File: src/rtl/cdb_arbiter.sv
// Common data bus arbiter: one holding register per functional-unit result source,
// round-robin selection of up to CDB_WIDTH held results for broadcast each cycle.
package cdb_pkg;
    localparam int PRN_WIDTH = 6;

    typedef struct packed {
        logic                 valid;
        logic [PRN_WIDTH-1:0] dest_prn;
        logic [31:0]          value;
    } cdb_packet_t;
endpackage

module cdb_arbiter #(
    parameter  int NUM_SRC   = 4,
    parameter  int CDB_WIDTH = 2,
    localparam int PTR_W     = $clog2(NUM_SRC),
    localparam int PRN_WIDTH = cdb_pkg::PRN_WIDTH
) (
    input  logic                                  clock,
    input  logic                                  reset,
    input  logic                                  squash,
    input  logic [NUM_SRC-1:0]                    fu_done_valid,
    input  logic [NUM_SRC-1:0][PRN_WIDTH-1:0]     fu_done_prn,
    input  logic [NUM_SRC-1:0][31:0]              fu_done_value,
    output logic [NUM_SRC-1:0]                    fu_avail,
    output cdb_pkg::cdb_packet_t [CDB_WIDTH-1:0]  cdb_packet,
    output logic [PTR_W:0]                        held_cnt
);

    logic [NUM_SRC-1:0]   hold_valid_reg;
    logic [NUM_SRC-1:0]   hold_valid_next;
    logic [PRN_WIDTH-1:0] hold_prn_reg   [NUM_SRC];
    logic [31:0]          hold_value_reg [NUM_SRC];
    logic [PTR_W-1:0]     rr_ptr_reg;
    logic [PTR_W-1:0]     rr_next;

    logic [NUM_SRC-1:0]   granted;
    logic [NUM_SRC-1:0]   capture;

    int                   lane;
    logic [PTR_W:0]       scan_sum;
    logic [PTR_W-1:0]     scan_src;

    // Walk sources from rr_ptr with wrap; the k-th held source found drives lane k.
    always_comb begin
        granted    = '0;
        cdb_packet = '0;
        rr_next    = rr_ptr_reg;
        lane       = 0;
        scan_sum   = '0;
        scan_src   = '0;
        for (int i = 0; i < NUM_SRC; i++) begin
            scan_sum = {1'b0, rr_ptr_reg} + (PTR_W+1)'(i);
            if (scan_sum >= (PTR_W+1)'(NUM_SRC)) begin
                scan_sum = scan_sum - (PTR_W+1)'(NUM_SRC);
            end
            scan_src = scan_sum[PTR_W-1:0];
            if (hold_valid_reg[scan_src] && (lane < CDB_WIDTH)) begin
                granted[scan_src] = 1'b1;
                for (int k = 0; k < CDB_WIDTH; k++) begin
                    if (lane == k) begin
                        cdb_packet[k].valid    = 1'b1;
                        cdb_packet[k].dest_prn = hold_prn_reg[scan_src];
                        cdb_packet[k].value    = hold_value_reg[scan_src];
                    end
                end
                rr_next = (scan_src == PTR_W'(NUM_SRC-1)) ? '0 : scan_src + 1'b1;
                lane    = lane + 1;
            end
        end
        // A flush cycle must not wake up any consumer with a doomed result.
        if (squash) begin
            for (int k = 0; k < CDB_WIDTH; k++) begin
                cdb_packet[k].valid = 1'b0;
            end
        end
    end

    assign fu_avail = squash ? '0 : (~hold_valid_reg | granted);

    // Capture wins over drain, so a granted slot can be refilled on the same edge.
    for (genvar gi = 0; gi < NUM_SRC; gi++) begin : g_slot
        assign capture[gi]         = fu_done_valid[gi] & fu_avail[gi];
        assign hold_valid_next[gi] = capture[gi] | (hold_valid_reg[gi] & ~granted[gi]);
    end

    always_ff @(posedge clock) begin
        if (reset) begin
            hold_valid_reg <= '0;
            rr_ptr_reg     <= '0;
        end else if (squash) begin
            hold_valid_reg <= '0;
        end else begin
            hold_valid_reg <= hold_valid_next;
            if (|granted) begin
                rr_ptr_reg <= rr_next;
            end
        end
    end

    always_ff @(posedge clock) begin
        for (int i = 0; i < NUM_SRC; i++) begin
            if (capture[i]) begin
                hold_prn_reg[i]   <= fu_done_prn[i];
                hold_value_reg[i] <= fu_done_value[i];
            end
        end
    end

    always_comb begin
        held_cnt = '0;
        for (int i = 0; i < NUM_SRC; i++) begin
            held_cnt = held_cnt + (PTR_W+1)'(hold_valid_reg[i]);
        end
    end

endmodule

File: config.mk
export PLATFORM = asap7
export DESIGN_NAME = cdb_arbiter
export DESIGN_NICKNAME = d
export VERILOG_FILES = /design/src/rtl/cdb_arbiter.sv
export SDC_FILE = /design/constraint.sdc
export NUM_CORES = 1
export LEC_CHECK = 0
export BUFFER_PORTS_ARGS = -buffer_cell BUFx2_ASAP7_75t_R
export CORE_UTILIZATION = 45
export CORNER = WC
export DETAILED_ROUTE_END_ITERATION = 10
export GPL_ROUTABILITY_DRIVEN = 0
export PLACE_DENSITY = 0.74
export SYNTH_ARGS = -nofsm -noshare
export SYNTH_HDL_FRONTEND = slang
export SYNTH_SLANG_ARGS = --single-unit
export TNS_END_PERCENT = 100
File: constraint.sdc
# times in ps, capacitances in fF
create_clock -name clock -period 1010 [get_ports clock]
set_clock_uncertainty 10 [all_clocks]
set_input_delay 50.5 -clock clock [delete_from_list [all_inputs] [get_ports clock]]
set_output_delay 50.5 -clock clock [all_outputs]
set_load 1 [all_outputs]
==> results of run 1 <==
routing by layer:
layer,share of wire [%],global-route usage (%)
M7,0,0
M6,0,0
M5,3.2,3.58
M4,11,3.54
M3,50,26.6
M2,36,28.5
worst min-delay path, delay by kind of cell:
family / cells / cell delay (ps)
buffers and inverters: 3 / 63
AND/OR/NAND/NOR: 2 / 60
cells in the final DEF (no fill, tap or decap), types with 7 or more instances in the layout:
cell type / count
OA21x2: 231
AO21x1: 205
AND3x1: 9
AO221x1: 34
AND2x2: 73
AOI21x1: 16
OR2x2: 78
AND4x1: 7
BUFx10: 18
AO222x2: 38
BUFx2: 723
OA211x2: 163
NAND2x1: 308
NOR2x1: 97
DFFHQNx1: 156
INVx1: 127
cell families after synthesis:
group,after synthesis
AOI/OAI and AO/OA,707
and+or+nand+nor,590
buffers and inverters,301
DFF,160
adders and majority gates,4
xor gates and xnor gates,3
area by class of cell:
type / count / area (um2)
tap: 154 / 4.49
inverter: 132 / 5.92
timing repair buffer: 736 / 54.2
fill: 2261 / 187
clock inverter: 2 / 0.219
sequential: 160 / 46.8
multi-input combinational: 1304 / 130
clock buffer: 26 / 6.20
timing repair:
| item | CTS | global route |
|---|---|---|
| setup buffers | 0 | 0 |
| hold buffers | 411 | 60 |
| resized for setup | 0 | 1 |
| endpoints found under the hold margin | 160 | 24 |
| endpoints found under the setup margin | 0 | 1 |
worst min path at each step:
stage,start,endpoint,slack [ps]
floorplan,fu_done_prn[6],hold_prn_reg[1][0],53
global placement,fu_done_value[60],hold_value_reg[1][28],79
detailed placement,fu_done_value[100],hold_value_reg[3][4],79
CTS,fu_done_prn[11],hold_prn_reg[1][5],-65
global route,fu_done_value[99],hold_value_reg[3][3],0.7
finish,reset,register,11
power groups by stage:
stage          Clock [mW]  Combinational, mW  Sequential, mW
5_1_grt             0.170              0.291           0.205
3_3_place_gp            0              0.237           0.207
6_report            0.164              0.279           0.203
2_1_floorplan           0              0.211           0.199
4_1_cts             0.164              0.272           0.203
3_5_place_dp            0              0.240           0.207
==> impl_metrics.env, run 1 <==
export IMPL_critPathTopFamily="buffers and inverters"
export IMPL_hp_class="in2reg"
export IMPL_synth_cells=1765
export IMPL_synth_net_count=1925
export IMPL_seqPwrFrac_pct=31.5
export IMPL_yosysTopAreaCellShare_pct=23.6
export IMPL_period_share_pct=95.1
export IMPL_hold_violations=0
export IMPL_pre_cts_slack_ps=206
export IMPL_path_depth=8
export IMPL_core_um2=434
export IMPL_p_comb_share_pct=43.2
export IMPL_clkSlewWorstSetupHoldPaths_ps=24
export IMPL_pwr_share_clk_pct=25.3
export IMPL_wl_um=5770
export IMPL_wire_per_inst_um=2.30
export IMPL_reg2regPathDepth=7
export IMPL_placed_cell_area_um2=207
export IMPL_drc_errors=0
export IMPL_largest_reg_flops=128
export IMPL_r2r_end="hold_value_reg[2][2]"
export IMPL_power_mw=0.646
export IMPL_synth_compound_area_share_pct=38.9
export IMPL_endpoint_kind="primary output"
export IMPL_dieArea_um2=526
export IMPL_maxSlewHeadroom_pct=6.95
export IMPL_avgSynthCellArea_um2=0.112
export IMPL_h_tree_depth=4
export IMPL_switchingPower_mw=0.202
export IMPL_drt_iter0_drc=507
export IMPL_die_w_um=22.9
export IMPL_start_util_pct=45.4
export IMPL_crit_path_max_incr_delay_ps=179
export IMPL_setup_tns_ps=0
export IMPL_yosys_top_cells_area="DFFHQNx1, NAND2x1, OA21x2"
export IMPL_fin_area_um2=248
export IMPL_worst_path_buf_inv=3
export IMPL_io_buffers=243
export IMPL_synth_top_area_cell="DFFHQNx1"
export IMPL_path_cells="INVx5, AND2x2, OA211x2, NOR3x1, BUFx2, OR2x2, OA21x2, BUFx2"
export IMPL_setup_viol=0
export IMPL_fmax_mhz=1040
export IMPL_ys_async_sr_fraction_pct=0
export IMPL_antenna_cells=0
export IMPL_clock_path_buffers=2
export IMPL_cp_startpoint="rr_ptr_reg[1]"
export IMPL_ant_nets=0
export IMPL_finalCriticalPeriod_ps=960
export IMPL_via_count=18800
export IMPL_drv_slew=0
export IMPL_tightest_slew_ps=298
export IMPL_finalCoreUtilization_pct=57.0
export IMPL_m3_length_um=2860
export IMPL_row_count=77
export IMPL_cts_sinks=160
export IMPL_grt_remaining_overflow=0
export IMPL_ys_warn_count=1
export IMPL_synth_most_common_cell="NAND2x1"
export IMPL_peakVddDrop_mv=1.31
export IMPL_drive_above_1_share_pct=58.2
export IMPL_cts_tree="built"
export IMPL_grt_max_degree=84
export IMPL_wl_m4_um=659
export IMPL_max_cap_violations=0
export IMPL_worst_slack_ps=49.7
export IMPL_synth_adder_area_share_pct=0.303
export IMPL_worstSetupStartpointType="register"
export IMPL_dp_cells=2015
export IMPL_crit_path_max_fanout=60
export IMPL_area_growth_pct=25.6
export IMPL_ys_types=36
export IMPL_p_leak_nw=3080
export IMPL_syn_cell_area_um2=197
export IMPL_swShare_pct=31.3
export IMPL_critPathSlowestCell="DFFHQNx3"
export IMPL_internal_power_mw=0.441
export IMPL_synth_common_cells="NAND2x1, OA21x2, AO21x1, OA211x2, DFFHQNx1"
export IMPL_crit_top_cell="BUFx2"
export IMPL_cts_buffers=17
export IMPL_yosys_area_share_simple_pct=26.4
export IMPL_m2Wirelength_um=2070
export IMPL_synth_xor_xnor_area_share_pct=0.244
export IMPL_grt_pass1_vias=17200
export IMPL_io_pins=244
export IMPL_pwr_density_cell_nw_per_um2=2610
export IMPL_drtPass1Iterations=4
export IMPL_vias_per_cell=7.50
export IMPL_final_nets=2511
export IMPL_outcome="completed"
export IMPL_fin_cells=2514
export IMPL_r2r_slack_ps=179
export IMPL_cp_data_required_time_ps=950
export IMPL_worstSetupPathType="reg2out"
export IMPL_cts_root_buf="BUFx4"
export IMPL_finalHoldWorstSlack_ps=10.6
export IMPL_grt_use_total_pct=12.8
export IMPL_clk_latency_ps=135
export IMPL_die_h_um=22.9
export IMPL_worstHoldPathCells=5
export IMPL_worstSetupEndpoint="cdb_packet[73]"
export IMPL_synth_ff_type="DFFHQNx1"
export IMPL_cp_data_arrival_time_ps=900
export IMPL_synth_ff_latch_count=160
export IMPL_worstReg2RegStart="rr_ptr_reg[1]"
export IMPL_hpwl_um=3650
export IMPL_rsz0062_at_grt="no"
export IMPL_synth_seq_area_share_pct=23.6
export IMPL_grt_pass1_wl_um=8680
export IMPL_synth_comb_area_leader="compound AO/OA/AOI/OAI gates"
Note: power is estimated with default switching activity, not from simulation.
==> inputs of run 2 (changes only) <==
ABC_AREA = 1   (was not set)
MAX_ROUTING_LAYER = M5   (was not set)
PLACE_DENSITY = 0.66   (was 0.74)
==> run 2 against run 1 <==
Net effect: wire length increased by 21%; worst setup slack got worse by 5.1 ps; via count rose by 3.9%.
==> impl_metrics.env, run 2 <==
export IMPL_outcome="completed"
export IMPL_critPathSlowestCell="DFFHQNx3"
export IMPL_antenna_cells=0
export IMPL_cp_data_arrival_time_ps=905
export IMPL_synth_net_count=2102
export IMPL_peakVddDrop_mv=2.79
export IMPL_cts_buffers=17
export IMPL_power_mw=1.39
export IMPL_m2Wirelength_um=2350
export IMPL_wl_m4_um=823
export IMPL_cp_data_required_time_ps=950
export IMPL_yosys_top_cells_area="DFFHQNx1, AO21x1, NAND2x1"
export IMPL_synth_ff_latch_count=160
export IMPL_endpoint_kind="primary output"
export IMPL_start_util_pct=45.6
export IMPL_synth_seq_area_share_pct=21.2
export IMPL_hpwl_um=4610
export IMPL_synth_common_cells="AO21x1, NAND2x1, OAI21x1, INVx1, NOR2x1"
export IMPL_final_nets=2546
export IMPL_die_h_um=24.1
export IMPL_drv_slew=0
export IMPL_critPathTopFamily="buffers and inverters"
export IMPL_grt_use_total_pct=18.8
export IMPL_crit_top_cell="BUFx2"
export IMPL_via_count=19600
export IMPL_crit_path_max_incr_delay_ps=147
export IMPL_cts_root_buf="BUFx8"
export IMPL_grt_pass1_wl_um=10300
export IMPL_rsz0062_at_grt="no"
export IMPL_drc_errors=0
export IMPL_fin_cells=2561
export IMPL_finalCriticalPeriod_ps=965
export IMPL_io_buffers=243
export IMPL_core_um2=482
export IMPL_grt_remaining_overflow=0
export IMPL_synth_top_area_cell="DFFHQNx1"
export IMPL_syn_cell_area_um2=220
export IMPL_crit_path_max_fanout=19
export IMPL_clkSlewWorstSetupHoldPaths_ps=20
export IMPL_setup_tns_ps=0
export IMPL_dp_cells=2223
export IMPL_wl_um=6990
export IMPL_setup_viol=0
export IMPL_whs_endpoint="hold_value_reg[3][23]"
export IMPL_r2r_slack_ps=207
export IMPL_m3_length_um=3560
export IMPL_finalHoldWorstSlack_ps=6.04
export IMPL_layout_common_cells="BUFx2, AO21x1, NAND2x1"
export IMPL_ant_nets=0
export IMPL_h_tree_depth=4
export IMPL_clk_latency_ps=117
export IMPL_maxSlewHeadroom_pct=7.81
export IMPL_drt_iter0_drc=322
export IMPL_placed_cell_area_um2=232
export IMPL_max_cap_violations=0
export IMPL_drive_above_1_share_pct=30.6
export IMPL_worstHoldPathCells=4
export IMPL_clock_path_buffers=2
export IMPL_drtPass1Iterations=6
export IMPL_synth_cells=1942
export IMPL_hp_class="in2reg"
export IMPL_finalCoreUtilization_pct=54.6
export IMPL_ys_types=31
export IMPL_yosysTopAreaCellShare_pct=21.2
export IMPL_r2r_end="hold_value_reg[2][8]"
export IMPL_worstSetupPathType="reg2out"
export IMPL_worst_path_buf_inv=5
export IMPL_row_count=81
export IMPL_pwr_density_cell_nw_per_um2=5300
export IMPL_dieArea_um2=581
export IMPL_synth_most_common_cell="AO21x1"
export IMPL_tightest_slew_ps=295
export IMPL_worst_slack_ps=44.6
export IMPL_cts_sinks=160
export IMPL_cts_tree="built"
export IMPL_synth_ff_type="DFFHQNx1"
export IMPL_vias_per_cell=7.64
export IMPL_io_pins=244
export IMPL_period_share_pct=95.6
export IMPL_wire_per_inst_um=2.73
export IMPL_path_cells="INVx3, NAND2x1, AOI21x1, NOR2x2, INVx2, BUFx2, AND3x1, BUFx2, AOI211x1, NAND2x1, BUFx2"
export IMPL_reg2regPathDepth=10
export IMPL_die_w_um=24.1
export IMPL_grt_max_degree=88
export IMPL_ys_async_sr_fraction_pct=0
export IMPL_p_leak_nw=2830
export IMPL_grt_pass1_vias=18100
export IMPL_fmax_mhz=1040
export IMPL_ys_warn_count=1
export IMPL_hp_start="fu_done_value[119]"
export IMPL_worstReg2RegStart="rr_ptr_reg[0]"
export IMPL_largest_reg_flops=128
export IMPL_fin_area_um2=263
export IMPL_hold_violations=0
export IMPL_pre_cts_slack_ps=159
export IMPL_area_growth_pct=19.6
export IMPL_avgSynthCellArea_um2=0.113
export IMPL_worstSetupStartpointType="register"
export IMPL_path_depth=11
export IMPL_final_common_cell="BUFx2"
## run 2: changes by cell type in the layout (fill, tap and decap cells not counted), sizes merged, moves of 69 or more
cell,change
NOR2,+69
NAND3,+156
BUF,-136
OA211,-163
OR2,-78
OA21,-209
OAI21,+193
AO21,+136
## run 2: cells by family after synthesis
logic type,count (synthesis),share of synthesized area [%]
XOR/XNOR,4,0.292
buffers and inverters,360,10.4
adder cells (fa/ha/maj),1,0.0929
AO/OA/AOI/OAI,718,34.6
flip-flops,160,21.2
AND/OR/NAND/NOR,699,33.4
## run 2: how the worst max path moves through the flow
stage / from / end
6_report: rr_ptr_reg[0] / cdb_packet[24]
5_1_grt: rr_ptr_reg[0] / cdb_packet[29]
4_1_cts: rr_ptr_reg[0] / cdb_packet[19]
3_5_place_dp: rr_ptr_reg[0] / cdb_packet[19]
3_3_place_gp: rr_ptr_reg[0] / cdb_packet[19]
2_1_floorplan: rr_ptr_reg[0] / cdb_packet[54]
## run 2: where the power goes
group | switching [mW] | internal [mW]
Combinational | 0.569 | 0.391
Clock | 0.0672 | 0.136
Sequential | 0.0317 | 0.196
## run 2: metal layers
metal | vias to the layer above | track usage (%) | part of all wire (%)
M4 | 225 | 3.36 | 12
M6 | 0 | - | 0
M7 | - | - | 0
M3 | 1483 | 31.4 | 51
M5 | 0 | 3.68 | 3.6
M1 | 7377 | - | -
M2 | 10500 | 31.3 | 34
## run 2: worst min-delay path, cell delays in order
cell and delay, ps:
BUFx2 23, BUFx2 28, NAND3x1 32, NAND2x1 18
## run 2: area by class of cell
| type | count | area (um2) |
|---|---|---|
| Fill cell | 2638 | 219 |
| Multi-Input combinational cell | 1422 | 150 |
| Sequential cell | 160 | 46.7 |
| Timing Repair Buffer | 597 | 44.3 |
| Inverter | 188 | 8.49 |
| Clock buffer | 29 | 8.16 |
| Tap cell | 162 | 4.72 |
| Clock inverter | 3 | 0.219 |
## run 2: timing repair
action / in CTS / in global routing
hold buffers: 306 / 0
resized for setup: 0 / 1
endpoints found under the setup margin: 0 / 2
endpoints found under the hold margin: 160 / 0
setup buffers: 0 / 0
==> inputs of run 3 (changes only) <==
BUFFER_PORTS_ARGS = not set   (was -buffer_cell BUFx2_ASAP7_75t_R)
CTS_BUF_LIST = BUFx8_ASAP7_75t_R   (was not set)
DONT_BUFFER_PORTS = 1   (was not set)
PLACE_DENSITY = 0.61   (was 0.66)
==> run 3 against run 2 <==
Net effect: register-to-register slack lost 40 ps; maximum frequency shrank 1.3%; wire length grew 1.0%; combinational power shrank 6.3%; via count shrank 2.3%; total power shrank 11%; worst setup slack lost 13 ps; clock power shrank 44%; global-route usage shrank 0.23 points; non-clock buffer count shrank 96; die area is the same; sequential power is essentially flat; largest cell class unchanged; largest power group unchanged; highest routed layer unchanged.
==> impl_metrics.env, run 3 (same netlist as run 2, synthesis figures left out) <==
export IMPL_outcome="completed"
export IMPL_via_count=19100
export IMPL_worstReg2RegStart="rr_ptr_reg[0]"
export IMPL_drive_above_1_share_pct=27.7
export IMPL_fill_cells=2723
export IMPL_drc_errors=0
export IMPL_area_growth_pct=14.5
export IMPL_endpoint_kind="primary output"
export IMPL_antenna_cells=0
export IMPL_h_tree_depth=4
export IMPL_cts_root_buf="BUFx8"
export IMPL_reg2regPathDepth=13
export IMPL_crit_path_max_fanout=45
export IMPL_core_um2=482
export IMPL_hold_violations=0
export IMPL_largest_reg_flops=128
export IMPL_r2r_slack_ps=167
export IMPL_tightest_slew_ps=276
export IMPL_clkSlewWorstSetupHoldPaths_ps=26
export IMPL_wl_um=7060
export IMPL_postCtsSetupRepairBufs=0
export IMPL_io_buffers=0
export IMPL_grt_remaining_overflow=0
export IMPL_peakVddDrop_mv=2.51
export IMPL_clock_path_buffers=2
export IMPL_drv_slew=0
export IMPL_hpwl_um=4360
export IMPL_cts_tree="built"
export IMPL_row_count=81
export IMPL_setup_viol=0
export IMPL_fmax_mhz=1020
export IMPL_cts_sinks=160
export IMPL_rsz0062_at_grt="no"
export IMPL_final_common_cell="BUFx2"
export IMPL_layout_common_cells="BUFx2, AO21x1, NAND2x1"
export IMPL_grt_pass1_vias=17300
export IMPL_maxSlewHeadroom_pct=13.7
export IMPL_dieArea_um2=581
export IMPL_finalCriticalPeriod_ps=978
export IMPL_worstSetupStartpointType="register"
export IMPL_finalCoreUtilization_pct=52.2
export IMPL_cp_data_arrival_time_ps=918
export IMPL_period_share_pct=96.9
export IMPL_worstSetupPathType="reg2out"
export IMPL_clk_latency_ps=100
export IMPL_start_util_pct=45.6
export IMPL_critPathSlowestCell="DFFHQNx3"
export IMPL_vias_per_cell=7.76
export IMPL_setup_tns_ps=0
export IMPL_pwr_density_cell_nw_per_um2=4930
export IMPL_grt_use_total_pct=18.6
export IMPL_whs_endpoint="hold_value_reg[2][3]"
export IMPL_max_cap_violations=0
export IMPL_drt_iter0_drc=266
export IMPL_die_h_um=24.1
export IMPL_pre_cts_slack_ps=138
export IMPL_cp_data_required_time_ps=950
export IMPL_worst_slack_ps=31.8
export IMPL_r2r_end="hold_value_reg[3][19]"
export IMPL_hp_class="in2reg"
export IMPL_p_leak_nw=2640
export IMPL_crit_path_max_incr_delay_ps=151
export IMPL_die_w_um=24.1
export IMPL_grt_max_degree=89
export IMPL_final_nets=2450
export IMPL_ant_nets=0
export IMPL_worstHoldPathCells=3
export IMPL_cts_buffers=17
export IMPL_wire_per_inst_um=2.86
export IMPL_finalHoldWorstSlack_ps=1.15
export IMPL_path_cells="INVx3, BUFx4, NOR2x1, NOR2x1, NAND2x1, NAND2x2, AOI21x1, NOR2x1, AND2x2, BUFx6f, NAND2x1, NAND2x1"
export IMPL_grt_pass1_wl_um=10000
export IMPL_drtPass1Iterations=4
export IMPL_io_pins=244
export IMPL_hp_start="fu_done_valid[2]"
[run 3: changes by cell type in the layout (fill, tap and decap cells not counted), moves of 4 or more]
cell,before,now
BUFx8,1,18
BUFx3,21,11
BUFx2,570,482
BUFx16f,16,0
BUFx24,4,0
[run 3: stage by stage]
step / instance area, um2 / power (mW) / std cells
after floorplan: 220 / 0.987 / 1942
after global placement: 214 / 1.07 / 1973
after detailed placement: 214 / 1.08 / 1973
after CTS: 247 / 1.23 / 2407
after global routing: 252 / 1.29 / 2465
final: 252 / 1.24 / 2465
[run 3: report_power, final]
part           internal [mW]  total, mW  switching (mW)
Combinational          0.347      0.901           0.552
Clock                 0.0519      0.113          0.0606
Sequential             0.195      0.227          0.0315
[run 3: worst max path at each step]
stage,from,endpoint,slack (ps),depth (start not counted)
floorplan,rr_ptr_reg[0],cdb_packet[54],441,12
global route,rr_ptr_reg[0],cdb_packet[59],1,12
CTS,rr_ptr_reg[0],cdb_packet[59],24,12
detailed placement,rr_ptr_reg[0],cdb_packet[59],138,12
finish,rr_ptr_reg[0],cdb_packet[59],32,12
global placement,rr_ptr_reg[0],cdb_packet[64],161,12
[run 3: area by class of cell]
type                    instances  area [um2]  area share, %
flip-flops and latches        160        46.7           18.6
well taps                     162        4.72           1.88
inverters                     188        8.47           3.37
multi-input cells            1422         150           59.7
clock buffers                  18        3.15           1.25
repair buffers                501        37.1           14.7
clock inverters                14        1.11          0.441
[run 3: critical path, delay by kind of cell, from the launching register on]
kind | cells | cell delay, ps
flops | 1 | 151
compound gates | 1 | 46
buf+inv | 3 | 223
simple gates | 8 | 358
[run 3: repair_timing]
item	CTS	global route
endpoints found under the setup margin	0	24
hold endpoints to repair	160	30
hold buffers	402	58
resized for setup	0	1
[run 3: per-layer routing]
layer	routed length (um)	GRT usage [%]	vias to the layer above
M3	3410	29.1	1330
M7	0	-	-
M2	2540	32.0	10400
M6	0	-	0
M5	238	3.61	0
M4	872	4.63	200
M1	-	-	7185
